### config.mk
export PLATFORM = asap7
export DESIGN_NAME = pc_stat_ctrl_flat
export DESIGN_NICKNAME = d
export VERILOG_FILES = /design/src/rtl/pc_stat_ctrl_pkg.sv /design/src/rtl/pc_stat_ctrl_if.sv /design/src/rtl/perf_counter.sv /design/src/rtl/pc_stat_ctrl.sv /design/src/flat_wrapper.sv
export SDC_FILE = /design/constraint.sdc
export NUM_CORES = 1
export LEC_CHECK = 0
export CAP_MARGIN = 10
export CORE_MARGIN = 1.2
export CORE_UTILIZATION = 50
export CORNER = TC
export CTS_BUF_LIST = BUFx4_ASAP7_75t_R BUFx8_ASAP7_75t_R
export DETAILED_ROUTE_END_ITERATION = 7
export DONT_BUFFER_PORTS = 1
export PLACE_DENSITY = 0.68
export REMOVE_ABC_BUFFERS = 1
export SYNTH_ARGS = -nofsm -noshare
export SYNTH_HDL_FRONTEND = slang
export SYNTH_SLANG_ARGS = --single-unit
### constraint.sdc
# times in ps, capacitances in fF
create_clock -name clk -period 690 [get_ports clk]
set_input_delay 138 -clock clk [delete_from_list [all_inputs] [get_ports clk]]
set_output_delay 138 -clock clk [all_outputs]
set_load 3 [all_outputs]
### src/rtl/pc_stat_ctrl_pkg.sv
// Shared definitions for the fetch, execute and control stages: machine status
// codes, controller state encoding, instruction codes and the fault-priority
// helper.
package pc_stat_ctrl_pkg;

  typedef enum logic [2:0] {
    STAT_AOK = 3'd1,
    STAT_HLT = 3'd2,
    STAT_ADR = 3'd3,
    STAT_INS = 3'd4
  } stat_e;

  typedef enum logic [1:0] {
    ST_IDLE = 2'd0,
    ST_RUN  = 2'd1,
    ST_STOP = 2'd2
  } state_e;

  localparam logic [3:0] ICODE_HALT   = 4'h0;
  localparam logic [3:0] ICODE_NOP    = 4'h1;
  localparam logic [3:0] ICODE_RRMOVQ = 4'h2;
  localparam logic [3:0] ICODE_IRMOVQ = 4'h3;
  localparam logic [3:0] ICODE_RMMOVQ = 4'h4;
  localparam logic [3:0] ICODE_MRMOVQ = 4'h5;
  localparam logic [3:0] ICODE_OPQ    = 4'h6;
  localparam logic [3:0] ICODE_JXX    = 4'h7;
  localparam logic [3:0] ICODE_CALL   = 4'h8;
  localparam logic [3:0] ICODE_RET    = 4'h9;
  localparam logic [3:0] ICODE_PUSHQ  = 4'hA;
  localparam logic [3:0] ICODE_POPQ   = 4'hB;

  // Fixed fault priority: fetch address error beats an invalid instruction,
  // which beats a data address error, which beats a normal halt.
  function automatic stat_e fault_stat(input logic imem_error,
                                       input logic instr_valid,
                                       input logic dmem_error,
                                       input logic halt);
    if (imem_error)        return STAT_ADR;
    else if (!instr_valid) return STAT_INS;
    else if (dmem_error)   return STAT_ADR;
    else if (halt)         return STAT_HLT;
    else                   return STAT_AOK;
  endfunction

endpackage

### src/rtl/pc_stat_ctrl_if.sv
// Control/status bundle between the PC/status controller and the rest of the
// pipeline. The slave side is the controller; the master side drives it.
interface pc_stat_ctrl_if #(
  parameter int unsigned N  = 64,
  parameter int unsigned CW = 32
);
  logic          start;
  logic          step_mode;
  logic          step;
  logic [N-1:0]  PC_new;
  logic          halt;
  logic          instr_valid;
  logic          imem_error;
  logic          dmem_error;
  logic [N-1:0]  PC;
  logic [2:0]    stat;
  logic          commit_en;
  logic          running;
  logic [CW-1:0] cycle_count;
  logic [CW-1:0] instr_count;

  modport master (
    output start, step_mode, step, PC_new, halt, instr_valid, imem_error, dmem_error,
    input  PC, stat, commit_en, running, cycle_count, instr_count
  );

  modport slave (
    input  start, step_mode, step, PC_new, halt, instr_valid, imem_error, dmem_error,
    output PC, stat, commit_en, running, cycle_count, instr_count
  );
endinterface

### src/rtl/perf_counter.sv
// Free-running event counter: counts enabled cycles, wraps modulo 2^CW,
// cleared asynchronously by rst_n.
module perf_counter #(
  parameter int unsigned CW = 32
) (
  input  logic          clk,
  input  logic          rst_n,
  input  logic          en_i,
  output logic [CW-1:0] count_o
);

  logic [CW-1:0] count_q;

  // Count enabled edges; natural overflow provides the wrap.
  always_ff @(posedge clk or negedge rst_n) begin
    if (!rst_n) begin
      count_q <= '0;
    end else if (en_i) begin
      // NOTE: sequential state uses non-blocking assignment so every flop
      // samples pre-edge values regardless of block ordering.
      count_q <= count_q + CW'(1);
    end
  end

  assign count_o = count_q;

endmodule

### src/rtl/pc_stat_ctrl.sv
// PC register, machine status and run/step/stop control. Decides each cycle
// whether the current instruction commits, stalls (single-step) or faults.
module pc_stat_ctrl
  import pc_stat_ctrl_pkg::*;
#(
  parameter int unsigned   N        = 64,
  parameter logic [N-1:0]  RESET_PC = N'(64'd1),
  parameter int unsigned   CW       = 32
) (
  input logic           clk,
  input logic           rst_n,
  pc_stat_ctrl_if.slave bus
);

  state_e       state_q;
  logic [N-1:0] pc_q;
  stat_e        stat_q;
  logic         running_q;

  stat_e        fault_code_d;
  logic         fault_d;
  logic         commit_en_d;
  logic         cycle_en_d;

  // Fault classification and commit gate for the instruction at the current PC.
  always_comb begin
    fault_code_d = fault_stat(bus.imem_error, bus.instr_valid, bus.dmem_error, bus.halt);
    fault_d      = (state_q == ST_RUN) && (fault_code_d != STAT_AOK);
    commit_en_d  = (state_q == ST_RUN) && !fault_d && (!bus.step_mode || bus.step);
    cycle_en_d   = (state_q == ST_RUN);
  end

  // Controller FSM with PC, status and running flag as registered outputs.
  always_ff @(posedge clk or negedge rst_n) begin
    if (!rst_n) begin
      state_q   <= ST_IDLE;
      pc_q      <= RESET_PC;
      stat_q    <= STAT_AOK;
      running_q <= 1'b0;
    end else begin
      unique case (state_q)
        ST_IDLE: begin
          if (bus.start) begin
            state_q   <= ST_RUN;
            running_q <= 1'b1;
          end
        end
        ST_RUN: begin
          if (fault_d) begin
            // PC keeps the faulting instruction's address for post-mortem.
            state_q   <= ST_STOP;
            stat_q    <= fault_code_d;
            running_q <= 1'b0;
          end else if (commit_en_d) begin
            pc_q <= bus.PC_new;
          end
        end
        ST_STOP: begin
          // Sticky until reset.
        end
        default: begin
          state_q   <= ST_IDLE;
          running_q <= 1'b0;
        end
      endcase
    end
  end

  perf_counter #(.CW(CW)) u_cycle_cnt (
    .clk     (clk),
    .rst_n   (rst_n),
    .en_i    (cycle_en_d),
    .count_o (bus.cycle_count)
  );

  perf_counter #(.CW(CW)) u_instr_cnt (
    .clk     (clk),
    .rst_n   (rst_n),
    .en_i    (commit_en_d),
    .count_o (bus.instr_count)
  );

  assign bus.PC        = pc_q;
  assign bus.stat      = stat_q;
  assign bus.commit_en = commit_en_d;
  assign bus.running   = running_q;

endmodule

### src/flat_wrapper.sv
// flat-port wrapper written by rule: the top's interface ports become plain ports
module pc_stat_ctrl_flat import pc_stat_ctrl_pkg::*;
#(
  parameter int unsigned   N        = 64,
  parameter logic [N-1:0]  RESET_PC = N'(64'd1),
  parameter int unsigned   CW       = 32
)
  (clk, rst_n, bus_start, bus_step_mode, bus_step, bus_PC_new, bus_halt, bus_instr_valid, bus_imem_error, bus_dmem_error, bus_PC, bus_stat, bus_commit_en, bus_running, bus_cycle_count, bus_instr_count);
  pc_stat_ctrl_if #(.N(N), .CW(CW)) bus_i ();
  input logic clk;
  input logic rst_n;
  input wire logic [$bits(bus_i.start)-1:0] bus_start;
  input wire logic [$bits(bus_i.step_mode)-1:0] bus_step_mode;
  input wire logic [$bits(bus_i.step)-1:0] bus_step;
  input wire logic [$bits(bus_i.PC_new)-1:0] bus_PC_new;
  input wire logic [$bits(bus_i.halt)-1:0] bus_halt;
  input wire logic [$bits(bus_i.instr_valid)-1:0] bus_instr_valid;
  input wire logic [$bits(bus_i.imem_error)-1:0] bus_imem_error;
  input wire logic [$bits(bus_i.dmem_error)-1:0] bus_dmem_error;
  output wire logic [$bits(bus_i.PC)-1:0] bus_PC;
  output wire logic [$bits(bus_i.stat)-1:0] bus_stat;
  output wire logic [$bits(bus_i.commit_en)-1:0] bus_commit_en;
  output wire logic [$bits(bus_i.running)-1:0] bus_running;
  output wire logic [$bits(bus_i.cycle_count)-1:0] bus_cycle_count;
  output wire logic [$bits(bus_i.instr_count)-1:0] bus_instr_count;
  assign bus_i.start = bus_start;
  assign bus_i.step_mode = bus_step_mode;
  assign bus_i.step = bus_step;
  assign bus_i.PC_new = bus_PC_new;
  assign bus_i.halt = bus_halt;
  assign bus_i.instr_valid = bus_instr_valid;
  assign bus_i.imem_error = bus_imem_error;
  assign bus_i.dmem_error = bus_dmem_error;
  assign bus_PC = bus_i.PC;
  assign bus_stat = bus_i.stat;
  assign bus_commit_en = bus_i.commit_en;
  assign bus_running = bus_i.running;
  assign bus_cycle_count = bus_i.cycle_count;
  assign bus_instr_count = bus_i.instr_count;
  pc_stat_ctrl #(.N(N), .RESET_PC(RESET_PC), .CW(CW)) u_core (.clk(clk), .rst_n(rst_n), .bus(bus_i));
endmodule
# After elaboration in Yosys (flattened, before gate mapping)
# Index checks and enable logic that the tools add are counted.
# word_totals
ff_bits,134
mem_bits_ro,0
memories,0
latch_bits,0
word_cells,35
output_inout_bits,133
inputBits,73
mem_bits_rw,0
# op_classes
order_cmp,0
bitwise_logic,2
n_addsub,2
shift,0
eq_ne,5
div,0
multipliers,0
n_reduce_logical,10
mux,10
# op_table
op,count
32-bit by 1-bit adder with 32-bit output (second input constant),2
3-bit 2-to-1 mux,3
2-bit 2-to-1 mux,3
2-bit one-hot mux with 3 select lines,1
3-bit AND reduction,2
1-bit logical AND,3
3-bit by 1-bit != test with 1-bit output (second input constant),1
1-bit one-hot mux with 3 select lines,1
2-bit by 1-bit equality test with 1-bit output (second input constant),1
2-bit equality test (second input constant),1
1-bit zero test,2
2-bit zero test,1
1-bit 2-to-1 mux,2
2-bit by 1-bit != test with 1-bit output (second input constant),1
2-bit != test (second input constant),1
1-bit inverter,2
2-bit AND reduction,1
1-bit logical OR,1

# Logic depth before layout (Yosys ltp)
# Gate-level depths: netlist of run 1.
# logic_depth
depth_word,10
ltp_mapped,8
mapped_depth_nobuf,6

# By module
# A second synthesis of run 1 with hierarchy kept.
# unflattened
cells_unflattened,651
area_unflattened_um2,97.088
# modules_own_cells
module,n_inst,seq_area_each_um2,cells_each,area_per_inst_um2
perf_counter,2,12.131,171,25.719
pc_stat_ctrl,1,26.157,309,45.650

# Worst setup path before layout of run 1
# OpenSTA, ideal clock, no wires.
# synth_timing
path_type,input-to-output
start,in bus_imem_error
end,out bus_commit_en
t_arrival_ps,299.6
required_ps,552.0
path_stages,5
path_slack_ps,252.4
n_path_buf,1
path_cell_list,OR2x2 -> OR5x1 -> OR2x2 -> INVx1 -> BUFx2
# synth_between
elab_chain_len,6
# synth_lines
item,line,rtl
from (decl),flat_wrapper.sv:18,input wire logic [$bits(bus_i.imem_error)-1:0] bus_imem_error;
3-bit 2-to-1 mux,pc_stat_ctrl_pkg.sv:38,if (imem_error) return STAT_ADR;
3-bit by 1-bit != test with 1-bit output,pc_stat_ctrl.sv:28,fault_d = (state_q == ST_RUN) && (fault_code_d != STAT_AOK);
1-bit logical AND,pc_stat_ctrl.sv:28,
1-bit zero test,pc_stat_ctrl.sv:29,commit_en_d = (state_q == ST_RUN) && !fault_d && (!bus.step_mode || bus.step);
1-bit logical AND (2 in a row),pc_stat_ctrl.sv:29,
to (decl),flat_wrapper.sv:22,output wire logic [$bits(bus_i.commit_en)-1:0] bus_commit_en;
# Every way passes these cells.

# Worst setup path in the final report of run 1
# layout_timing
start,reg u_core.state_q[1]
end,out bus_commit_en
# layout_between
elab_chain_len,5
# layout_lines
item,line,rtl
from (decl),pc_stat_ctrl.sv:15,state_e state_q;
from (signal assigned),pc_stat_ctrl.sv:36,state_q <= ST_IDLE;
from (signal assigned),pc_stat_ctrl.sv:44,state_q <= ST_RUN;
from (signal assigned),pc_stat_ctrl.sv:51,state_q <= ST_STOP;
2-bit by 1-bit equality test with 1-bit output (*),"pc_stat_ctrl.sv:28, pc_stat_ctrl.sv:29",
1-bit logical AND,pc_stat_ctrl.sv:28,
1-bit zero test,pc_stat_ctrl.sv:29,
1-bit logical AND (*) (2 in a row),pc_stat_ctrl.sv:29,
# Mark *: on every way between the ends. The rest lies on a longest branch, timed or not.

==> impl_summary.md, run 1 <==
Critical path
The signal arrival time at the worst endpoint is 283 ps. STA classifies the critical path endpoint as a primary output. STA classifies the critical path startpoint as a flip-flop. The internal reg-to-reg setup slack is 298 ps. The number of buffers and inverters on the critical path is 2. The slowest stage of the critical path belongs to the cell DFFASRHQNx1_ASAP7_75t_R. The critical path's largest stage delay is 64 ps. The worst setup path is of the flip-flop to primary output kind. At the worst endpoint, the required time is 552 ps. The signal on the critical path passes through INVx1, OR5x1, OR2x2, INVx2. The path depth of the worst reg2reg path is 6. Of all nets on the critical path, the largest fanout is 7.

The endpoint identified for the worst register-to-register timing path is u_core.u_instr_cnt.count_o[7]. The startpoint identified for the worst register-to-register timing path is u_core.state_q[1]. Among cell families on the critical path, the largest total delay comes from simple AND/OR/NAND/NOR gates.

Placement
At the end of routability-driven placement, the weighted congestion stood at 0.5833. The HPWL after detailed placement is 1354 um. The placed instance area is 98.55 um2. The count of input and output buffers is 0. Before CTS, the worst setup slack after placement is 243.8 ps.

Run
The number of max-capacitance violations reported is 0.

Pwr
The maximum resistive drop on vdd is 1.941 mV. The total power per unit cell area is 5985 mW/mm2. For this design the static power due to leakage is 0.07095 uW. The total power draw is 614.4 uW.

Logic synthesis
The xor-xnor portion of the synthesized cell area is 0.1117. After synthesis, the largest family of logic cells by area is simple AND/OR/NAND/NOR gates. In this run the cell area of the synthesized design comes to 91.39 um2.

For this run, the number of Yosys warnings is 1. The synthesized netlist contains 20 unique library cells. Of the total synthesized cell area, the portion taken by full adders, half adders and majority gates is 0. The number of synthesized register bits is 133. In the synthesized netlist, the number of instances is 605. The share of synthesized area occupied by flip-flops and latches is 0.5517. Averaged over all synthesized cells, the footprint is 0.1511 um2. The post-synthesis compound-gate area fraction is 0.07307.

The simple-gate share of the synthesized area is 0.1798.

STA
Setup repair after global routing left no endpoint under its margin. The number of pins exceeding their max-slew limit in the final report is 0. Measured against its own limit, the worst slew margin works out to 0.1913.

The clock skew after layout is 5.038 ps. The maximum frequency from static timing analysis is 2373 MHz. The actual slew at the worst max-slew pin is 258.8 ps.

The minimum clock period after layout is 421.4 ps. The total negative slack for setup checks is 0 ps. Setup violations remaining at the end of the flow were counted as 0.

Across all setup checks in the final design, the least slack found is 268.6 ps. Dividing the final minimum period by the clock period gives 0.6107. The final hold violation count came to 0.

Floorplanning
The floorplan row count is 49. The number of primary I/O pins is 206. The horizontal die dimension is 15.92 um. The core box area is 177.9 um2.

The initial utilization of the core area, before any placement, comes to 0.5137. The floorplan die area is 253.4 um2. The die is 15.92 um tall.

Global routing
The largest net degree at the start of global routing is 134. In the global route stage, overall resource usage came out at 0.08772. The via count of the first global-routing pass is 5353. The first global-routing pass estimated 2803 um of wire. Global routing finished with a remaining overflow of 0.

Cells and area
The count of filler cells inserted in the layout is 914. The total non-filler cell area in the finished layout is 102.7 um2. 0 antenna diodes ended up in the layout.

Compared with the post-synthesis result, the final layout area differs by 12.35%. The number of nets in the layout is 810. The fraction of final layout cells with drive strength greater than 1 is 0.2160.

Clock network
The clock sink count is 133. The number of buffers added by the clock tree synthesis step is 17. The clock reaches the later pin of the worst-skew pair after 78 ps. In this run the deepest clock path goes through 2 buffers. The CTS tree is built. After clock tree synthesis, the clock-pin slew on the worst setup and hold paths is 16 ps. The buffer count from post-CTS setup fixing is 0.

After clock tree synthesis, the repair step resized 0 gates. The root buffer cell chosen for the clock tree is BUFx4_ASAP7_75t_R. Hold repair after CTS inserted 0 buffers. CTS built an H-tree with a depth of 4.

Detailed routing
The via total after detailed routing is 5644. The remaining routing DRC violations is 0. The post-detailed-routing wire length is 1815 um. The length of the first detailed-routing pass in iterations is 4. The average vias per placed instance is 6.656. The number of routed nets with antenna violations is 0. The first routing iteration left 119 violations. After detailed routing, the average wire length per cell comes to 2.140 um.

Min path
In this run the worst hold path is classified as input port to asynchronous set/reset pin.

Run status
The flow ran to the end, and the final reports show no timing, DRC or antenna violations.
-- cells in the mapped netlist --
master                   instances  area share
INVx1_ASAP7_75t_R              136       0.065
DFFASRHQNx1_ASAP7_75t_R        133        0.55
AND2x2_ASAP7_75t_R              69       0.066
AO21x1_ASAP7_75t_R              66       0.063
XNOR2x2_ASAP7_75t_R             44       0.077
OR3x1_ASAP7_75t_R               38       0.036
OR4x1_ASAP7_75t_R               38       0.042
XNOR2x1_ASAP7_75t_R             18       0.034
BUFx2_ASAP7_75t_R               16       0.013
OR2x2_ASAP7_75t_R               11       0.011
NOR2x1_ASAP7_75t_R              10      0.0096
OR5x1_ASAP7_75t_R               10       0.013
OAI21x1_ASAP7_75t_R              5      0.0064
BUFx3_ASAP7_75t_R                4      0.0038
OA21x2_ASAP7_75t_R               2      0.0022
AO32x1_ASAP7_75t_R               1      0.0013
BUFx6f_ASAP7_75t_R               1      0.0016
NAND2x1_ASAP7_75t_R              1     0.00096
OR3x2_ASAP7_75t_R                1      0.0011
TIEHIx1_ASAP7_75t_R              1     0.00048
-- how the worst max path moves through the flow --
stage                      start                        endpoint  slack (ps)  cells past startpoint
6_report       u_core.state_q[1]                   bus_commit_en         269                      4
5_1_grt        u_core.state_q[1]                   bus_commit_en         252                      4
4_1_cts        u_core.state_q[1]                   bus_commit_en         263                      4
3_5_place_dp      bus_imem_error  u_core.u_instr_cnt.count_o[23]         244                      5
3_3_place_gp      bus_imem_error   u_core.u_instr_cnt.count_o[7]         245                      6
2_1_floorplan     bus_imem_error                   bus_commit_en          41                      4
-- layout make-up --
type | instances | area [um2] | share of cell area
inverter | 136 | 5.963 | 0.05808
multi-input combinational | 314 | 33.32 | 0.3245
clock inverter | 13 | 1.021 | 0.009940
clock buffer | 19 | 3.106 | 0.03025
tap | 98 | 2.858 | 0.02783
sequential | 133 | 50.42 | 0.4911
tie | 133 | 5.817 | 0.05666
timing repair buffer | 2 | 0.1750 | 0.001704
-- worst reg2reg max path, stage delays in order (launching register included) --
cell and delay, ps:
DFFASRHQNx1_ASAP7_75t_R 64, INVx1_ASAP7_75t_R 30, OR5x1_ASAP7_75t_R 60, OR2x2_ASAP7_75t_R 34, BUFx3_ASAP7_75t_R 46, OR5x1_ASAP7_75t_R 108
XNOR2x2_ASAP7_75t_R 31
-- metrics by stage --
stage	cells	utilization	hold slack, ps
after floorplan	716	-	54.90
after global placement	816	0.5540	57.08
after detailed placement	816	0.5540	57.42
after CTS	848	0.5772	35.89
after global routing	848	0.5772	30.94
final	848	0.5772	36.87
-- cell usage in the layout, fill, tap and decap left out, drive strengths merged --
master,count
AND2,69
AO21,66
AO32,1
BUF,21
DFFASRHQN,133
INV,149
NAND2,1
NOR2,10
OA21,2
OAI21,5
OR2,11
OR3,39
OR4,38
OR5,10
TIEHI,133
XNOR2,62
-- cell families (layout without fill, tap and decap cells) --
group | after synthesis | after routing
AO/OA/AOI/OAI | 74 | 74
buffers and inverters | 157 | 170
other | 1 | 133
XOR/XNOR | 62 | 62
flip-flops | 133 | 133
AND/OR/NAND/NOR | 178 | 178
-- where the power goes --
part           internal (uW)  switching [uW]  leakage [uW]
clock                   93.1            90.6       0.00530
combinational           50.4             112        0.0454
sequential               244            25.0        0.0203
-- layer usage --
| metal | vias up | track usage | routed length, um |
|---|---|---|---|
| M1 | 1991 | - | - |
| M2 | 3084 | 0.1770 | 596 |
| M3 | 455 | 0.1590 | 793 |
| M4 | 114 | 0.07118 | 316 |
| M5 | 0 | 0.03027 | 108 |
| M6 | 0 | 0 | 0 |
| M7 | - | 0 | 0 |
-- sequential cells by signal (all words and copies together), names as in the netlist --
name,flops
u_core.bus.PC,64
u_core.state_q,2
u_core.bus.stat,3
u_core.u_cycle_cnt.count_o,32
u_core.u_instr_cnt.count_o,32
Note: power is estimated with default switching activity, not from simulation.
==> run 2, diff against run 1 <==
--- a/config.mk
+++ b/config.mk
@@ -5,6 +5,7 @@
 export SDC_FILE = /design/constraint.sdc
 export NUM_CORES = 1
 export LEC_CHECK = 0
+export ABC_AREA = 1
 export CAP_MARGIN = 10
 export CORE_MARGIN = 1.2
 export CORE_UTILIZATION = 50
@@ -12,7 +13,7 @@
 export CTS_BUF_LIST = BUFx4_ASAP7_75t_R BUFx8_ASAP7_75t_R
 export DETAILED_ROUTE_END_ITERATION = 7
 export DONT_BUFFER_PORTS = 1
-export PLACE_DENSITY = 0.68
+export PLACE_DENSITY = 0.7
 export REMOVE_ABC_BUFFERS = 1
 export SYNTH_ARGS = -nofsm -noshare
 export SYNTH_HDL_FRONTEND = slang
==> constraint.sdc (replaced) <==
# times in ps, capacitances in fF
create_clock -name clk -period 380 [get_ports clk]
set_input_delay 76 -clock clk [delete_from_list [all_inputs] [get_ports clk]]
set_output_delay 76 -clock clk [all_outputs]
set_load 3 [all_outputs]
==> impl_summary.md, run 2 <==
Logic synthesis
The mean instance size in the synthesized netlist is 0.1383 um2. The most common cell in the synthesized netlist is INVx1_ASAP7_75t_R. Counting instances in the post-synthesis netlist gives the leading cell types as INVx1_ASAP7_75t_R (146), DFFASRHQNx1_ASAP7_75t_R (133), NOR2x1_ASAP7_75t_R (118).

The async set-reset flop share out of synthesis is 1.000. The share of the Yosys chip area taken by registers is 0.4716. The number of synthesized register bits is 133. The number of warnings issued by yosys is 1. After synthesis the cells add up to 106.9 um2.

The synthesized design spends more area on one cell type than any other, namely DFFASRHQNx1_ASAP7_75t_R. The synthesized netlist contains 28 unique library cells. The commonest register cell after synthesis is DFFASRHQNx1_ASAP7_75t_R. Sorting the synthesized cells by area gives the leading types as DFFASRHQNx1_ASAP7_75t_R (47%), NOR2x1_ASAP7_75t_R (9.7%), NAND2x1_ASAP7_75t_R (7.1%). The share of synthesized area in the top cell type comes to 0.4716. The instance count of the mapped netlist is 773.

Global routing
The global-route total usage across every layer is 0.09278. The via count of the first global-routing pass is 6335. The leftover overflow at the end of global routing is 0.

The largest net degree at the start of global routing is 134. The first-pass GRT wire length is 3368 um.

STA
The clock skew after layout is 7.605 ps. The actual slew at the worst max-slew pin is 246.6 ps. Setup repair after global routing left no endpoint under its margin. The number of endpoints failing setup at the final stage is 0.

Summed over all failing endpoints, the final setup total negative slack is 0 ps. The portion of the clock cycle consumed by the worst path in the final layout is 0.9499. The number of pins exceeding their max-slew limit in the final report was 0.

The minimum clock period after layout is 361.0 ps. The remaining max-slew budget at the tightest pin is 0.2293. Timing would allow up to 2770 MHz. The final hold violation count was 0.

Cells and area
In the final design database the tool counted 983 nets. The layout overhead on the synthesized area is 12.32%. In the final layout, the share of cells above drive strength 1 is 0.1289. The antenna cell count is 0. For this run, the share of the core covered by cells in the final layout is 0.5776. Leaving out fill and tap cells, the most frequent cells in the layout are INVx1_ASAP7_75t_R (146), DFFASRHQNx1_ASAP7_75t_R (133), TIEHIx1_ASAP7_75t_R (133). The count of filler cells inserted in the layout is 1120. The library cell used most frequently in the layout, excluding fill and tap cells, is INVx1_ASAP7_75t_R. The register with the most flip-flops in the layout has 64 of them. The total non-filler cell area in the finished layout is 120.1 um2.

Critical path
The category of the worst setup path launch point is a flip-flop. The largest driver fanout on the critical path is 13. Traced cell by cell, the critical path runs through NOR2x2, INVx4, NOR2x2, AND2x4.

The internal reg-to-reg setup slack is 53 ps. The kind of end point of the critical path is a primary output. The critical path's largest stage delay is 77 ps. The cell at the slowest stage of the critical path is DFFASRHQNx1_ASAP7_75t_R. For the worst setup path, the data required time is 304 ps.

By instance count, the cell type seen most on the critical path is NOR2x2_ASAP7_75t_R. STA puts the critical path data arrival time at 285 ps. The critical setup path kind is flip-flop to primary output.

Run
The tool flagged a number of max-cap violations equal to 0.

Detailed routing
The number of routed nets with antenna violations is 0. The first routing iteration left 90 violations. The wire length on M3 is 1039 um. The post-detailed-routing wire length is 2221 um. After detailed routing, the number of remaining DRC violations is 0. The via total after detailed routing is 6738.

In the detailed route, the total length drawn on M4 is 252 um. The length of the first detailed-routing pass in iterations is 3. After detailed routing, the average wire length per cell comes to 2.158 um. Using the TritonRoute via totals, the vias-per-cell ratio works out to 6.548. For this block, wires on M2 add up to 749 um.

Floorplanning
The die is 17.02 um tall. 206 I/O pins were placed. The effective utilization at floorplan is 0.5143.

The floorplan has 53 rows. The floorplan die area is 289.7 um2. Measured along the x axis, the die boundary spans 17.02 um. After floorplanning, the core was sized to cover 207.9 um2.

Clock network
The latest clock arrival within the worst-skew pair is 81 ps. The CTS tree is built. Buffers inserted to repair hold after CTS numbered 1. In this run the clock root is driven by a BUFx4_ASAP7_75t_R. The H-tree depth is 4.

The buffer count from post-CTS setup fixing is 0. After clock tree synthesis, the clock-pin slew on the worst setup and hold paths is 19 ps. The number of buffers added by the clock tree synthesis step is 17. In this run the deepest clock path goes through 2 buffers. CTS saw 133 sinks.

Pwr
The total power per unit cell area is 9889 mW/mm2. In this run the static leakage power is 0.07710 uW. The maximum resistive drop on vdd is 3.950 mV.

Placement
The count of input and output buffers is 0. The congestion estimate from routability-driven global placement came to 0.5411. The HPWL after detailed placement is 1702 um. The placed instance area is 114.3 um2.

Run status
The run finished with clean final reports.

Min path
The class of the tightest hold or removal check is input port to asynchronous set/reset pin.
-- run 2: changes by cell type after synthesis, sizes merged, moves of 5 or more --
cell,before,now
NOR2,10,132
NAND3,0,18
INV,136,149
NAND2,1,89
AND3,0,72
OR3,39,1
OR2,11,0
XNOR2,62,0
XOR2,0,52
AND2,69,9
OR5,10,0
OR4,38,1
AOI21,0,5
-- run 2: area by class of cell --
type / instances / area, um2 / area share
flip-flops and latches: 133 / 50.42 / 0.4199
well taps: 106 / 3.091 / 0.02574
clock inverters: 15 / 2.522 / 0.02101
multi-input cells: 465 / 47.65 / 0.3968
repair buffers: 11 / 1.079 / 0.008986
tie cells: 133 / 5.817 / 0.04845
inverters: 149 / 6.590 / 0.05489
clock buffers: 17 / 2.901 / 0.02417
-- run 2: cells by family (layout without fill, tap and decap cells) --
kind of cell              count (synthesis)  in the layout  share of synthesized area
AOI/OAI and AO/OA                        84             84                    0.07283
other                                     1            133                  0.0004092
xor gates and xnor gates                 52             52                    0.07938
DFF                                     133            133                     0.4716
and+or+nand+nor                         329            329                     0.2935
buffers and inverters                   174            192                    0.08224
-- run 2: worst paths after layout --
kind | from | to | cells past startpoint
max | u_core.state_q[0] | bus_commit_en | 4
min | rst_n | u_core.bus.PC[57] | 1
max reg2reg | u_core.state_q[0] | u_core.bus.PC[59] | 6
min reg2reg | u_core.bus.stat[2] | u_core.bus.stat[2] | 1
max in group asynchronous | rst_n | u_core.bus.stat[0] | 1
min in group clk | bus_instr_valid | u_core.bus.stat[0] | 2
-- run 2: where the power goes --
group | internal [uW] | switching (uW)
Combinational | 94.7 | 239
Sequential | 451 | 43.2
Clock | 169 | 190
-- run 2: stage by stage --
stage          worst slack [ps]  instances  hold slack (ps)  power, uW
2_1_floorplan            -153.5        880            49.33      788.3
3_3_place_gp              72.38        994            57.34      826.3
3_5_place_dp              64.29        994            57.19      830.3
4_1_cts                   19.14       1027            1.029       1195
5_1_grt                   5.855       1029            1.306       1228
6_report                  19.03       1029            3.661       1187
-- run 2: routing by layer --
layer,track usage,vias to the layer above,part of all wire
M1,-,2470,-
M3,0.1843,445,0.47
M5,0.04051,0,0.081
M4,0.03985,163,0.11
M2,0.1930,3660,0.34
M6,0,0,0
M7,0,-,0
-- run 2: worst max-delay path: cells and delay by family (launching register included) --
| kind | cells | cell delay (ps) |
|---|---|---|
| buf+inv | 1 | 20 |
| flops | 1 | 77 |
| simple gates | 3 | 98 |
==> run 3, diff against run 2 <==
--- a/config.mk
+++ b/config.mk
@@ -13,7 +13,7 @@
 export CTS_BUF_LIST = BUFx4_ASAP7_75t_R BUFx8_ASAP7_75t_R
 export DETAILED_ROUTE_END_ITERATION = 7
 export DONT_BUFFER_PORTS = 1
-export PLACE_DENSITY = 0.7
+export PLACE_DENSITY = 0.75
 export REMOVE_ABC_BUFFERS = 1
 export SYNTH_ARGS = -nofsm -noshare
 export SYNTH_HDL_FRONTEND = slang
==> impl_summary.md, run 3 (synthesis gave the netlist of run 2 again) <==
Detailed routing
In the routed layout, each cell is associated on average with a via count of 6.612. The routed design uses 1068 um of M3 wire. The final route contains 6804 vias.

The length of the first detailed-routing pass in iterations is 3. The remaining routing DRC violations is 0. Dividing the detail-routed wire length by the instance count gives 2.141 um.

For this block, the initial DRC count from the detailed router was 103. Detailed routing placed a total of 248 um of wire on M4. For this block, wires on M2 add up to 715 um. The number of routed nets with antenna violations is 0.

The post-detailed-routing wire length is 2203 um.

Critical path
Counting cells, the worst reg-to-reg path comes to 8. The critical path's most frequent cell is NOR2x2_ASAP7_75t_R. STA puts the critical path data arrival time at 291 ps. The worst setup path is launched from a flip-flop. Of all nets on the critical path, the largest fanout is 19.

The cell at the slowest stage of the critical path is DFFASRHQNx1_ASAP7_75t_R. The worst path required time is 304 ps. The critical setup path kind is flip-flop to primary output. In this design, the stage delay of the slowest critical-path cell is 66 ps. The kind of end point of the critical path is a primary output.

Walking the worst path, the cells encountered are INVx2, NOR2x2, INVx4, NOR2x2, BUFx4f, AND2x6.

Placement
The placed instances occupy a cell area of 114.2 um2. The HPWL after detailed placement is 1685 um. Port buffering added 0 buffers. The final estimated routing congestion in global placement is 0.5598.

Pwr
The analysis attributes to cell leakage a power of 0.07835 uW. The design draws 1212 uW. IR analysis of the VDD net gives a maximum drop of 3.425 mV. Dividing total power by cell area gives a power density of 10020 mW/mm2.

Cells and area
The repair_antennas step left the layout with diodes totalling 0. After routing the design area is 120.9 um2. The layout overhead on the synthesized area is 13.11%. The fraction of final layout cells with drive strength greater than 1 is 0.1289. In the final design database the tool counted 983 nets. Leaving out fill and tap cells, the most frequent cell in the layout is INVx1_ASAP7_75t_R. The flip-flop count of the largest register, all copies and words added is 64. In the layout the commonest cells are INVx1_ASAP7_75t_R (146), DFFASRHQNx1_ASAP7_75t_R (133), TIEHIx1_ASAP7_75t_R (133).

STA
Of the available clock period, the critical path in the final layout requires 0.9664. For the final database, setup skew stands at 6.156 ps. The total negative slack for setup checks is 0 ps.

The number of pins exceeding their max-slew limit in the final report came to 0. Setup repair after global routing left no endpoint under its margin. The maximum frequency from static timing analysis is 2723 MHz.

The remaining max-slew budget at the tightest pin is 0.1666. The final hold violation count was 0. The minimum clock period after layout is 367.2 ps. The actual slew at the worst max-slew pin is 266.7 ps. Setup violations remaining at the end of the flow were counted as 0.

Floorplanning
During I/O placement, the number of pins put on the boundary was 206. The floorplan die area is 289.7 um2. The chip height is 17.02 um. The horizontal die dimension is 17.02 um.

The initial utilization of the core area, before any placement, comes to 0.5143. The initialized floorplan defines 53 standard-cell rows. The core box area is 207.9 um2.

Min path
The class of the tightest hold or removal check is input port to asynchronous set/reset pin.

Global routing
The via count of the first global-routing pass came to 6514. The global-route total usage across every layer is 0.09254. The leftover overflow at the end of global routing is 0.

The first global-routing pass estimated 3374 um of wire. The largest net degree at the start of global routing is 134.

Clock network
The clock passes through at most 2 buffers. The number of clock buffers added by TritonCTS is 17. In this run the number of H-tree levels came out at 4. The clock tree root driver cell is BUFx4_ASAP7_75t_R. For the worst-skew pair, the clock arrives at the later sink with an insertion delay of 80 ps. The clock sink count is 133. The CTS tree is built. After clock tree synthesis, the clock-pin slew on the worst setup and hold paths is 19 ps.

Run status
The run finished with clean final reports.

Run
Max-cap violations in this run came to 0.
[run 3: cell types whose count changed in the layout (fill, tap and decap cells not counted), sizes merged]
cell	delta
AND2	+1
CKINVDC	+1
INV	-2
[run 3: timing repair]
action,CTS,global route
endpoints found under the hold margin,134,1
setup endpoints to repair,1,0
hold buffers,2,1
setup buffers,2,0
[run 3: cell type report]
| class | count | area (um2) |
|---|---|---|
| well taps | 106 | 3.091 |
| inverters | 149 | 6.590 |
| fillers | 1099 | 86.96 |
| repair buffers | 10 | 1.196 |
| flip-flops and latches | 133 | 50.42 |
| clock inverters | 14 | 2.901 |
| tie cells | 133 | 5.817 |
| multi-input cells | 466 | 47.82 |
| clock buffers | 18 | 3.076 |
[run 3: metal layers]
layer  global-route usage  vias to the layer above  part of all wire
M7                      0                        -                 0
M6                      0                        0                 0
M5                0.03711                        0             0.078
M4                0.03944                      171              0.11
M3                 0.1885                      465              0.48
M2                 0.1902                     3699              0.32
M1                      -                     2469                 -
[run 3: final timing paths]
check                      slack [ps]                        endpoint               start
min in group clk                    7              u_core.bus.stat[0]     bus_instr_valid
hold / removal                    0.7               u_core.bus.PC[57]               rst_n
hold reg to reg                    57              u_core.bus.stat[2]  u_core.bus.stat[2]
max in group asynchronous         232              u_core.bus.stat[0]               rst_n
setup reg to reg                   74  u_core.u_cycle_cnt.count_o[31]   u_core.state_q[1]
setup / recovery                   13                   bus_commit_en   u_core.state_q[1]
[run 3: worst max-delay path, delay by kind of cell (launching register included)]
family	cells	cell delay [ps]
buf+inv	3	67
flops	1	66
simple gates	3	71
[run 3: where the power goes]
group          switching (uW)  internal [uW]  total [uW]
Combinational             241           97.2         339
Sequential               43.1            451         494
Clock                     197            182         379
Total                     482            730        1210
[run 3: through the flow]
step	instances	hold slack (ps)	utilization	setup slack, ps
final	1029	0.7358	0.5817	12.78
after global routing	1029	1.106	0.5817	0.4761
after CTS	1028	0.3499	0.5813	11.84
after detailed placement	991	57.32	0.5496	66.65
after global placement	991	56.35	0.5496	70.52
after floorplan	880	49.33	-	-153.5
